## src/rtl/vital_alarm_monitor.sv

```systemverilog
// Two-channel vital-sign threshold monitor with debounced, acknowledge-latched alarms.
// Optional per-channel alarm event counters when VITAL_MONITOR_STATS_EN is defined.
module vital_alarm_monitor #(
   parameter int CH0_LOW  = 40,
   parameter int CH0_HIGH = 150,
   parameter int CH1_LOW  = 35,
   parameter int CH1_HIGH = 39,
   parameter int DEBOUNCE = 3
) (
   input  logic        clk,
   input  logic        rst_n,
   input  logic [7:0]  sample_in,
   input  logic        sample_ch,
   input  logic        sample_valid,
   input  logic [1:0]  ack,
   output logic [1:0]  alarm,
   output logic [1:0]  alarm_high,
   output logic [7:0]  last_sample0,
   output logic [7:0]  last_sample1
`ifdef VITAL_MONITOR_STATS_EN
   ,
   output logic [15:0] event_count0,
   output logic [15:0] event_count1
`endif
);

   localparam logic [7:0] C0_LOW  = 8'(CH0_LOW);
   localparam logic [7:0] C0_HIGH = 8'(CH0_HIGH);
   localparam logic [7:0] C1_LOW  = 8'(CH1_LOW);
   localparam logic [7:0] C1_HIGH = 8'(CH1_HIGH);
   localparam logic [3:0] DEB     = 4'(DEBOUNCE);

   typedef enum logic [1:0] {
      ST_NORMAL  = 2'd0,
      ST_PENDING = 2'd1,
      ST_ALARM   = 2'd2,
      ST_HOLD    = 2'd3
   } state_t;

   state_t     state_r     [2];
   state_t     state_nxt_s [2];
   logic [3:0] cnt_r       [2];
   logic [3:0] cnt_nxt_s   [2];
   logic [1:0] hit_s;
   logic [1:0] above_s;
   logic [1:0] below_s;
   logic [1:0] oor_s;
   logic [1:0] entering_s;
   logic [1:0] alarm_nxt_s;
   logic [1:0] alarm_high_nxt_s;

   // Classify the incoming sample against the thresholds of the channel it is tagged for.
   always_comb begin
      hit_s[0]   = sample_valid & ~sample_ch;
      hit_s[1]   = sample_valid & sample_ch;
      above_s[0] = (sample_in > C0_HIGH);
      below_s[0] = (sample_in < C0_LOW);
      above_s[1] = (sample_in > C1_HIGH);
      below_s[1] = (sample_in < C1_LOW);
      oor_s      = above_s | below_s;
   end

   // Per-channel state register.
   always_ff @(posedge clk or negedge rst_n) begin
      if (!rst_n) begin
         for (int n = 0; n < 2; n++) begin
            state_r[n] <= ST_NORMAL;
            cnt_r[n]   <= 4'd0;
         end
      end else begin
         for (int n = 0; n < 2; n++) begin
            state_r[n] <= state_nxt_s[n];
            cnt_r[n]   <= cnt_nxt_s[n];
         end
      end
   end

   // Next-state logic; ack only matters in ALARM, and HOLD waits for a healthy sample.
   always_comb begin
      for (int n = 0; n < 2; n++) begin
         state_nxt_s[n] = state_r[n];
         case (state_r[n])
            ST_NORMAL: begin
               if (hit_s[n] && oor_s[n]) begin
                  state_nxt_s[n] = (DEB == 4'd1) ? ST_ALARM : ST_PENDING;
               end else begin
                  state_nxt_s[n] = ST_NORMAL;
               end
            end
            ST_PENDING: begin
               if (hit_s[n] && oor_s[n]) begin
                  state_nxt_s[n] = ((cnt_r[n] + 4'd1) == DEB) ? ST_ALARM : ST_PENDING;
               end else if (hit_s[n]) begin
                  state_nxt_s[n] = ST_NORMAL;
               end else begin
                  state_nxt_s[n] = ST_PENDING;
               end
            end
            ST_ALARM: begin
               if (ack[n]) begin
                  state_nxt_s[n] = (hit_s[n] && !oor_s[n]) ? ST_NORMAL : ST_HOLD;
               end else begin
                  state_nxt_s[n] = ST_ALARM;
               end
            end
            ST_HOLD: begin
               if (hit_s[n] && !oor_s[n]) begin
                  state_nxt_s[n] = ST_NORMAL;
               end else begin
                  state_nxt_s[n] = ST_HOLD;
               end
            end
            default: state_nxt_s[n] = ST_NORMAL;
         endcase
      end
   end

   // Counter and output next values derived from the current/next state pair.
   always_comb begin
      for (int n = 0; n < 2; n++) begin
         if (state_nxt_s[n] == ST_NORMAL) begin
            cnt_nxt_s[n] = 4'd0;
         end else if (((state_r[n] == ST_NORMAL) || (state_r[n] == ST_PENDING))
                      && hit_s[n] && oor_s[n]) begin
            cnt_nxt_s[n] = cnt_r[n] + 4'd1;
         end else begin
            cnt_nxt_s[n] = cnt_r[n];
         end
         entering_s[n]       = (state_nxt_s[n] == ST_ALARM) && (state_r[n] != ST_ALARM);
         alarm_nxt_s[n]      = (state_nxt_s[n] == ST_ALARM);
         alarm_high_nxt_s[n] = entering_s[n] ? above_s[n] : alarm_high[n];
      end
   end

   // Registered outputs.
   always_ff @(posedge clk or negedge rst_n) begin
      if (!rst_n) begin
         alarm        <= 2'b00;
         alarm_high   <= 2'b00;
         last_sample0 <= 8'd0;
         last_sample1 <= 8'd0;
      end else begin
         alarm      <= alarm_nxt_s;
         alarm_high <= alarm_high_nxt_s;
         if (hit_s[0]) begin
            last_sample0 <= sample_in;
         end else begin
            last_sample0 <= last_sample0;
         end
         if (hit_s[1]) begin
            last_sample1 <= sample_in;
         end else begin
            last_sample1 <= last_sample1;
         end
      end
   end

`ifdef VITAL_MONITOR_STATS_EN
   // Saturating count of alarm raises per channel.
   always_ff @(posedge clk or negedge rst_n) begin
      if (!rst_n) begin
         event_count0 <= 16'd0;
         event_count1 <= 16'd0;
      end else begin
         if (entering_s[0] && (event_count0 != 16'hFFFF)) begin
            event_count0 <= event_count0 + 16'd1;
         end else begin
            event_count0 <= event_count0;
         end
         if (entering_s[1] && (event_count1 != 16'hFFFF)) begin
            event_count1 <= event_count1 + 16'd1;
         end else begin
            event_count1 <= event_count1;
         end
      end
   end
`endif

endmodule

```

## config.mk

```make
export PLATFORM = ihp-sg13g2
export DESIGN_NAME = vital_alarm_monitor
export DESIGN_NICKNAME = d
export VERILOG_FILES = /design/src/rtl/vital_alarm_monitor.sv
export SDC_FILE = /design/constraint.sdc
export NUM_CORES = 1
export LEC_CHECK = 0
export ABC_AREA = 1
export BUFFER_PORTS_ARGS = -buffer_cell sg13g2_buf_2
export CORE_MARGIN = 20
export CORE_UTILIZATION = 50
export DETAILED_ROUTE_END_ITERATION = 12
export GPL_ROUTABILITY_DRIVEN = 0
export PLACE_DENSITY_LB_ADDON = 0.2
export SYNTH_ARGS = -nofsm -noshare
export SYNTH_HDL_FRONTEND = slang
export SYNTH_SLANG_ARGS = --single-unit
```

## constraint.sdc

```tcl
create_clock -name clk -period 2.9 [get_ports clk]
set_input_delay 0.58 -clock clk [delete_from_list [all_inputs] [get_ports clk]]
set_output_delay 0.58 -clock clk [all_outputs]
set_load 0.005 [all_outputs]
```

==> summary.txt, run 1 <==
Synth Register Bits: 32
Setup Buffers After CTS: 0
Register area share after synthesis: 57.0%
Core area: 5030 µm²
DRC: 0
Combinational share of power: 17.2%
Flop pwr share: 64.8%
CTS tree: done
Max cap viols: 0
HP Class: reg -> reg
RSZ-0062 raised after global routing: false
Avg Inst Size Synth: 16.6 µm²
First-pass GRT wire length: 7.42 mm
Ant diodes: 0
Commonest non-fill, non-tap cell in the layout: nand2_1
Max FO, Critical Path: 4
Tap cells: 0
Post-synth cell types: 26
Root Buffer Master: buf_4
Worst path arrival time: 1.42 ns
Routed Antenna Nets: 0
Metal4 wire length: 24 µm
Synthesized instance count: 166
Cell Area, Synth: 2750 µm²
DR WL/cell: 22.4 µm
Slew HR: 90.9%
Top Ports: 34
Pins over their fanout limit: 0
P per Cell Area: 366 nW/µm²
Share of layout cells above drive strength 1: 28.0%
Synthesized net count: 180
Largest net degree at the start of global routing: 9
Type of origin of the critical path: primary input
Die Wd: 114 µm
WP data required: 2.99 ns
YS warnings: 1
Num CTS Buffers: 9
Starting density of the core: 54.7%
Row cnt: 18
Outcome: complete, no violations
Top achievable clock speed: 0.753 GHz
Least-Margin Pin Slew: 0.229 ns
Post-place instance area: 3080 µm²
Clk pwr share: 18.0%
CP endpoint kind: register
Number of DRC markers in iteration 0: 34
CTS Sinks: 32
Vias/cell: 5.53
Period minus WS final: 1.33 ns
Post-CTS Hold Buffers: 0
Total wire length: 4.80 mm
Final setup fails: 0
Clock buffer depth: 2
Net switching fraction of the power: 21.2%
Peak VDD IR: 3.37 mV
Nets: 230
Clock latency on the worst-skew pair: 0.22 ns
Final Slew Violations: 0
Congestion Overflow GR: 0
Power Internal: 0.926 mW
CTS H-tree depth: 3
Clock Skews: 0.00237 ns
Fin crit share: 45.8%
Fin. Hold Viols: 0
Routed length on Metal3: 2.30 mm
WS Path Type: in -> reg
Worst-path clk slew: 0.04 ns
Leak: 131 nW
Buffers on Ports: 33
Commonest non-fill, non-tap cells in the layout: 37 x nand2_1, 33 x buf_2, 32 x dfrbpq_1, 20 x o21ai_1
Finished Cell Area: 3210 µm²
Total global-route track usage: 5.52%
Die area: 13000 µm²
DR vias: 1184
Vias in the first global route: 1272
Pre-antenna DRT Iters: 4
Dpl hpwl: 3.88 mm
Setup_tns: 0 ns
Post-cts resize count: 0
Net switching power: 0.249 mW
Die Y: 114 µm
Area Growth Syn to Fin: 16.6%
Initial antenna violation count: 0
Wl on Metal2: 2.48 mm
[stage by stage]
stage	instances	hold slack, ns	power (mW)	setup WS (ns)	util [%]
finish	214	0.292	1.18	1.57	63.8
global route	214	0.314	1.23	1.49	63.8
CTS	214	0.296	1.18	1.59	63.8
detailed placement	205	0.285	0.972	1.36	61.2
global placement	205	0.277	0.962	1.38	61.2
floorplan	166	0.275	0.886	1.55	-
[cell usage after synthesis (all sizes together)]
library cell,count,share of area [%]
nor3,2,0.92
nand3b,3,1.4
nand2,42,12
o21ai,20,6.6
nand4,6,2.4
dfrbpq,32,57
a22oi,1,0.39
nor2,17,4.9
xor2,3,1.6
xnor2,2,1.1
buf,3,1.4
inv,19,4.7
nor2b,3,1.1
nand2b,2,0.86
nand3,4,1.3
a21oi,7,2.7
[power groups by stage]
| stage | Clock [mW] | Sequential [mW] | Combinational, mW |
|---|---|---|---|
| after global placement | 0 | 0.765 | 0.198 |
| after detailed placement | 0 | 0.768 | 0.204 |
| after floorplan | 0 | 0.758 | 0.128 |
| after global routing | 0.235 | 0.768 | 0.227 |
| after CTS | 0.217 | 0.762 | 0.205 |
| final | 0.211 | 0.762 | 0.202 |
[final timing paths]
| check | slack, ns | startpoint | to | cells after the start |
|---|---|---|---|---|
| max | 1.57 | sample_in[4] | cnt_r[5] | 10 |
| min | 0.29 | last_sample1[0] | last_sample1[0] | 2 |
| max reg2reg | 1.86 | cnt_r[1] | cnt_r[1] | 6 |
| min reg2reg | 0.29 | last_sample1[0] | last_sample1[0] | 2 |
| max in group asynchronous | 1.76 | rst_n | last_sample1[3] | 3 |
| min in group asynchronous | 0.58 | rst_n | cnt_r[7] | 1 |
[sequential cells by signal, indices dropped and copies added, names as in the netlist]
name	cells
cnt_r	8
state_r	4
last_sample0	8
alarm_high	2
last_sample1	8
alarm	2
[cell families after synthesis]
group                     after synthesis  synth area share, %
buffers and inverters                  22                 6.13
DFF                                    32                 57.0
xor gates and xnor gates                5                 2.64
AOI/OAI and AO/OA                      28                 9.69
and+or+nand+nor                        79                 24.6
[critical path, stage by stage]
cell      delay (ns)
buf_2           0.08
inv_4           0.03
a21oi_2         0.05
nor3_2          0.14
inv_2           0.08
nand2_1         0.06
nand3b_1        0.18
nand2_2         0.08
nor2b_2         0.06
nor2_1          0.06
[layer usage]
layer   vias up  GRT usage [%]  share of wire, %
Metal2      519           12.7                52
Metal5        -              0                 0
Metal4        0              0              0.50
Metal3        7           9.71                48
Metal1      658              -                 -
[final cells by class]
| cell class | instances | area, µm² |
|---|---|---|
| inverter | 19 | 131 |
| multi-input combinational | 112 | 1020 |
| sequential | 32 | 1570 |
| fill | 266 | 1820 |
| timing repair buffer | 42 | 365 |
| clock buffer | 9 | 131 |
No activity file was read; power rests on OpenSTA's default activity.
==> run 2, diff against run 1 <==
- CORE_UTILIZATION: 50 -> 49
- clock period: 2.9 -> 1.1 ns (I/O delays scaled with it)
==> summary.txt, run 2 (synthesis results as in run 1) <==
Slew HR: 91.2%
DR vias: 1247
Largest regs: cnt_r x8, last_sample0 x8, last_sample1 x8
WS Path Type: reg -> reg
Post-CTS Hold Buffers: 0
Worst path depth: 6
CTS Sinks: 32
Vias in the first global route: 1344
Wl on Metal2: 2.52 mm
DR WL/cell: 21.0 µm
Max FO, Critical Path: 4
Nets: 246
Final Slew Violations: 0
Peak VDD IR: 12.5 mV
End point of the critical path: cnt_r[3]
RSZ-0062 raised after global routing: false
CP max-delay cell: dfrbpq_1
Fin crit share: 87.7%
R2r setup slk: 0.14 ns
Reg-to-Reg Start: cnt_r[1]
Worst hold start: sample_in[1]
Critical-path cell list: nor2b_2, nand4_1, a22oi_1, a21oi_2, nor2_2, nor2_1
WP data required: 1.21 ns
Clock buffer depth: 2
Total wire length: 4.84 mm
Reg-to-reg endpoint: cnt_r[3]
Top achievable clock speed: 1.04 GHz
CP endpoint kind: register
Routed Antenna Nets: 0
Vias/cell: 5.42
Commonest non-fill, non-tap cell in the layout: nand2_1
HP Class: in -> reg
Leak: 144 nW
P per Cell Area: 939 nW/µm²
Crit path max-delay family: simple AND/OR/NAND/NOR gates
Row cnt: 19
PnR worst setup slack: 0.136 ns
Core area: 5340 µm²
DRC: 0
Tap cells: 0
Worst-case reg-to-reg path depth: 6
Commonest non-fill, non-tap cells in the layout: 37 x nand2_1, 33 x buf_2, 32 x dfrbpq_1, 25 x buf_1, 20 x o21ai_1
Final setup fails: 0
Number of DRC markers in iteration 0: 56
Initial antenna violation count: 0
Share of layout cells above drive strength 1: 27.0%
Critical path buffer and inverter count: 0
Least-Margin Pin Slew: 0.220 ns
Fin cells: 230
Period minus WS final: 0.964 ns
Post-place setup slack: -0.0428 ns
# placed instances: 221
Top Ports: 34
Post-place instance area: 3200 µm²
Worst path arrival time: 1.07 ns
Largest net degree at the start of global routing: 9
CP Launch Point: cnt_r[1]
Dpl hpwl: 3.93 mm
Filler cells: 277
Congestion Overflow GR: 0
Die Wd: 115 µm
Pre-antenna DRT Iters: 4
Routed length on Metal3: 2.23 mm
Fin. Hold Viols: 0
Ant diodes: 0
Pins over their fanout limit: 0
Worst-path clk slew: 0.04 ns
Type of origin of the critical path: register
Num CTS Buffers: 9
Die Y: 115 µm
Die area: 13200 µm²
Finished Cell Area: 3330 µm²
Max cap viols: 0
Metal4 wire length: 81 µm
Clock Skews: 0.00142 ns
CTS H-tree depth: 3
Area Growth Syn to Fin: 21.2%
CTS tree: done
Outcome: complete, no violations
First-pass GRT wire length: 7.80 mm
Buffers on Ports: 33
Starting density of the core: 51.5%
Clock latency on the worst-skew pair: 0.22 ns
Total global-route track usage: 5.68%
Max incr delay on CP: 0.21 ns
Hold_ws: 0.209 ns
Root Buffer Master: buf_4
-- run 2: per-stage QoR --
step                      utilization, %  power, mW  TNS [ns]
after floorplan                        -       2.33         0
final                               62.4       3.13         0
after CTS                           62.2       3.15         0
after detailed placement            59.8       2.58    -0.232
after global placement              59.8       2.56   -0.0128
after global routing                62.4       3.29         0
-- run 2: how the worst min path moves through the flow --
stage                       to  slack (ns)  cells after the start
2_1_floorplan  last_sample0[0]        0.27                      2
3_3_place_gp   last_sample0[0]        0.28                      2
3_5_place_dp     alarm_high[1]        0.28                      2
4_1_cts        last_sample0[1]        0.20                      3
5_1_grt               cnt_r[5]        0.20                      1
6_report       last_sample0[1]        0.21                      3
-- run 2: worst register-to-register path, stage delays in order, from the launching register on --
cell	delay [ns]
dfrbpq_1	0.21
nor2b_2	0.12
nand4_1	0.14
a22oi_1	0.13
a21oi_2	0.10
nor2_2	0.10
nor2_1	0.05
-- run 2: area by class of cell --
type                       instances  area [µm²]  share of cell area [%]
timing repair buffer              58         481                    14.4
clock buffer                       9         131                    3.92
sequential                        32        1570                    47.0
multi-input combinational        112        1030                    30.7
inverter                          19         131                    3.92
-- run 2: what timing repair did --
item                       CTS  global route
gates resized for setup      0             2
setup endpoints to repair    0             6
setup buffers                0             0
-- run 2: power breakdown --
part           switching (mW)  internal, mW
Combinational           0.303         0.272
Sequential              0.101          1.90
Clock                   0.256         0.298
Total                   0.660          2.47
-- run 2: metal layers --
layer   GRT usage, %  share of wire [%]  vias up
Metal1             -                  -      693
Metal2          14.0                 52      535
Metal3          9.33                 46       19
Metal4             0                1.7        0
Metal5             0                  0        -
==> run 3, diff against run 2 <==
- HOLD_SLACK_MARGIN: unset -> 0.12
- PLACE_DENSITY: unset -> 0.77
- PLACE_DENSITY_LB_ADDON: 0.2 -> unset
==> summary.txt, run 3 (synthesis results as in run 1) <==
Largest regs: cnt_r x8, last_sample0 x8, last_sample1 x8
WP data required: 1.20 ns
Pre-antenna DRT Iters: 4
Share of layout cells above drive strength 1: 26.0%
Max FO, Critical Path: 4
Buffers on Ports: 33
Num CTS Buffers: 9
Tap cells: 0
Worst-path clk slew: 0.04 ns
First-pass GRT wire length: 8.37 mm
Finished Cell Area: 3370 µm²
Top Ports: 34
Clock Skews: 0.00376 ns
Row cnt: 19
P per Cell Area: 940 nW/µm²
Setup_tns: 0 ns
Dpl hpwl: 4.14 mm
Post-CTS Hold Buffers: 0
Filler cells: 279
CTS Sinks: 32
Fin. Hold Viols: 0
Commonest non-fill, non-tap cell in the layout: nand2_1
Post-place setup slack: -0.0711 ns
Peak VDD IR: 5.23 mV
Number of DRC markers in iteration 0: 85
Power Total: 3.16 mW
Vias in the first global route: 1393
Leak: 141 nW
DR vias: 1316
Vias/cell: 5.60
Post-cts resize count: 0
Fin crit share: 92.8%
Largest net degree at the start of global routing: 9
Initial antenna violation count: 0
DRC: 0
Clock buffer depth: 2
Total global-route track usage: 6.01%
CTS tree: done
Routed Antenna Nets: 0
Area Growth Syn to Fin: 22.3%
Ant diodes: 0
Die Y: 115 µm
Final Slew Violations: 0
Pins over their fanout limit: 0
WS Path Type: reg -> reg
Post-place instance area: 3230 µm²
Setup Buffers After CTS: 0
Die area: 13200 µm²
Root Buffer Master: buf_4
Congestion Overflow GR: 0
CP endpoint kind: register
Clock latency on the worst-skew pair: 0.22 ns
Period minus WS final: 1.02 ns
Outcome: complete, no violations
Die Wd: 115 µm
Core area: 5340 µm²
Total wire length: 5.21 mm
DR WL/cell: 22.2 µm
Least-Margin Pin Slew: 0.226 ns
PnR worst setup slack: 0.0791 ns
Nets: 251
HP Class: in -> async
Type of origin of the critical path: register
Slew HR: 91.0%
Worst path arrival time: 1.12 ns
RSZ-0062 raised after global routing: false
Final setup fails: 0
Top achievable clock speed: 0.979 GHz
Starting density of the core: 51.5%
Commonest non-fill, non-tap cells in the layout: 37 x nand2_1, 33 x buf_2, 32 x dfrbpq_1, 30 x buf_1, 20 x o21ai_1
Max cap viols: 0
Worst-case reg-to-reg path depth: 6
CTS H-tree depth: 3
-- run 3: layer usage --
layer   part of all wire [%]  GRT usage (%)  vias to the layer above  wire length [µm]
Metal1                     -              -                      703                 -
Metal2                    58           16.9                      583              3000
Metal3                    40           8.29                       30              2070
Metal4                   2.6              0                        0               136
Metal5                     0              0                        -                 0
-- run 3: final cells by class --
type	count	area (µm²)	share of cell area [%]
clock buffers	9	131	3.88
repair buffers	63	517	15.4
inverters	19	131	3.88
flip-flops and latches	32	1570	46.6
multi-input cells	112	1020	30.3
-- run 3: critical path, stage by stage, from the launching register on --
cell	delay (ns)
dfrbpq_1	0.20
nor2b_1	0.11
nand4_1	0.14
a22oi_1	0.16
a21oi_2	0.12
nor2_2	0.12
nor2_1	0.05
-- run 3: path summary, 6_finish.rpt --
path	endpoint	slack, ns	startpoint
min in group clk	last_sample0[0]	0.22	sample_in[0]
max in group asynchronous	last_sample1[0]	0.58	rst_n
setup reg to reg	cnt_r[3]	0.08	cnt_r[1]
setup / recovery	cnt_r[3]	0.08	cnt_r[1]
hold / removal	last_sample1[6]	0.22	rst_n
hold reg to reg	last_sample0[7]	0.29	last_sample0[7]
-- run 3: metrics by stage --
step	util [%]	hold WS, ns	instances
final	63.0	0.216	235
after global placement	60.5	0.276	226
after detailed placement	60.5	0.280	226
after floorplan	-	0.275	166
after global routing	63.0	0.207	235
after CTS	62.9	0.204	235
-- run 3: where the power goes --
part / switching [mW] / internal [mW]
Clock: 0.266 / 0.298
Combinational: 0.323 / 0.275
Sequential: 0.102 / 1.90
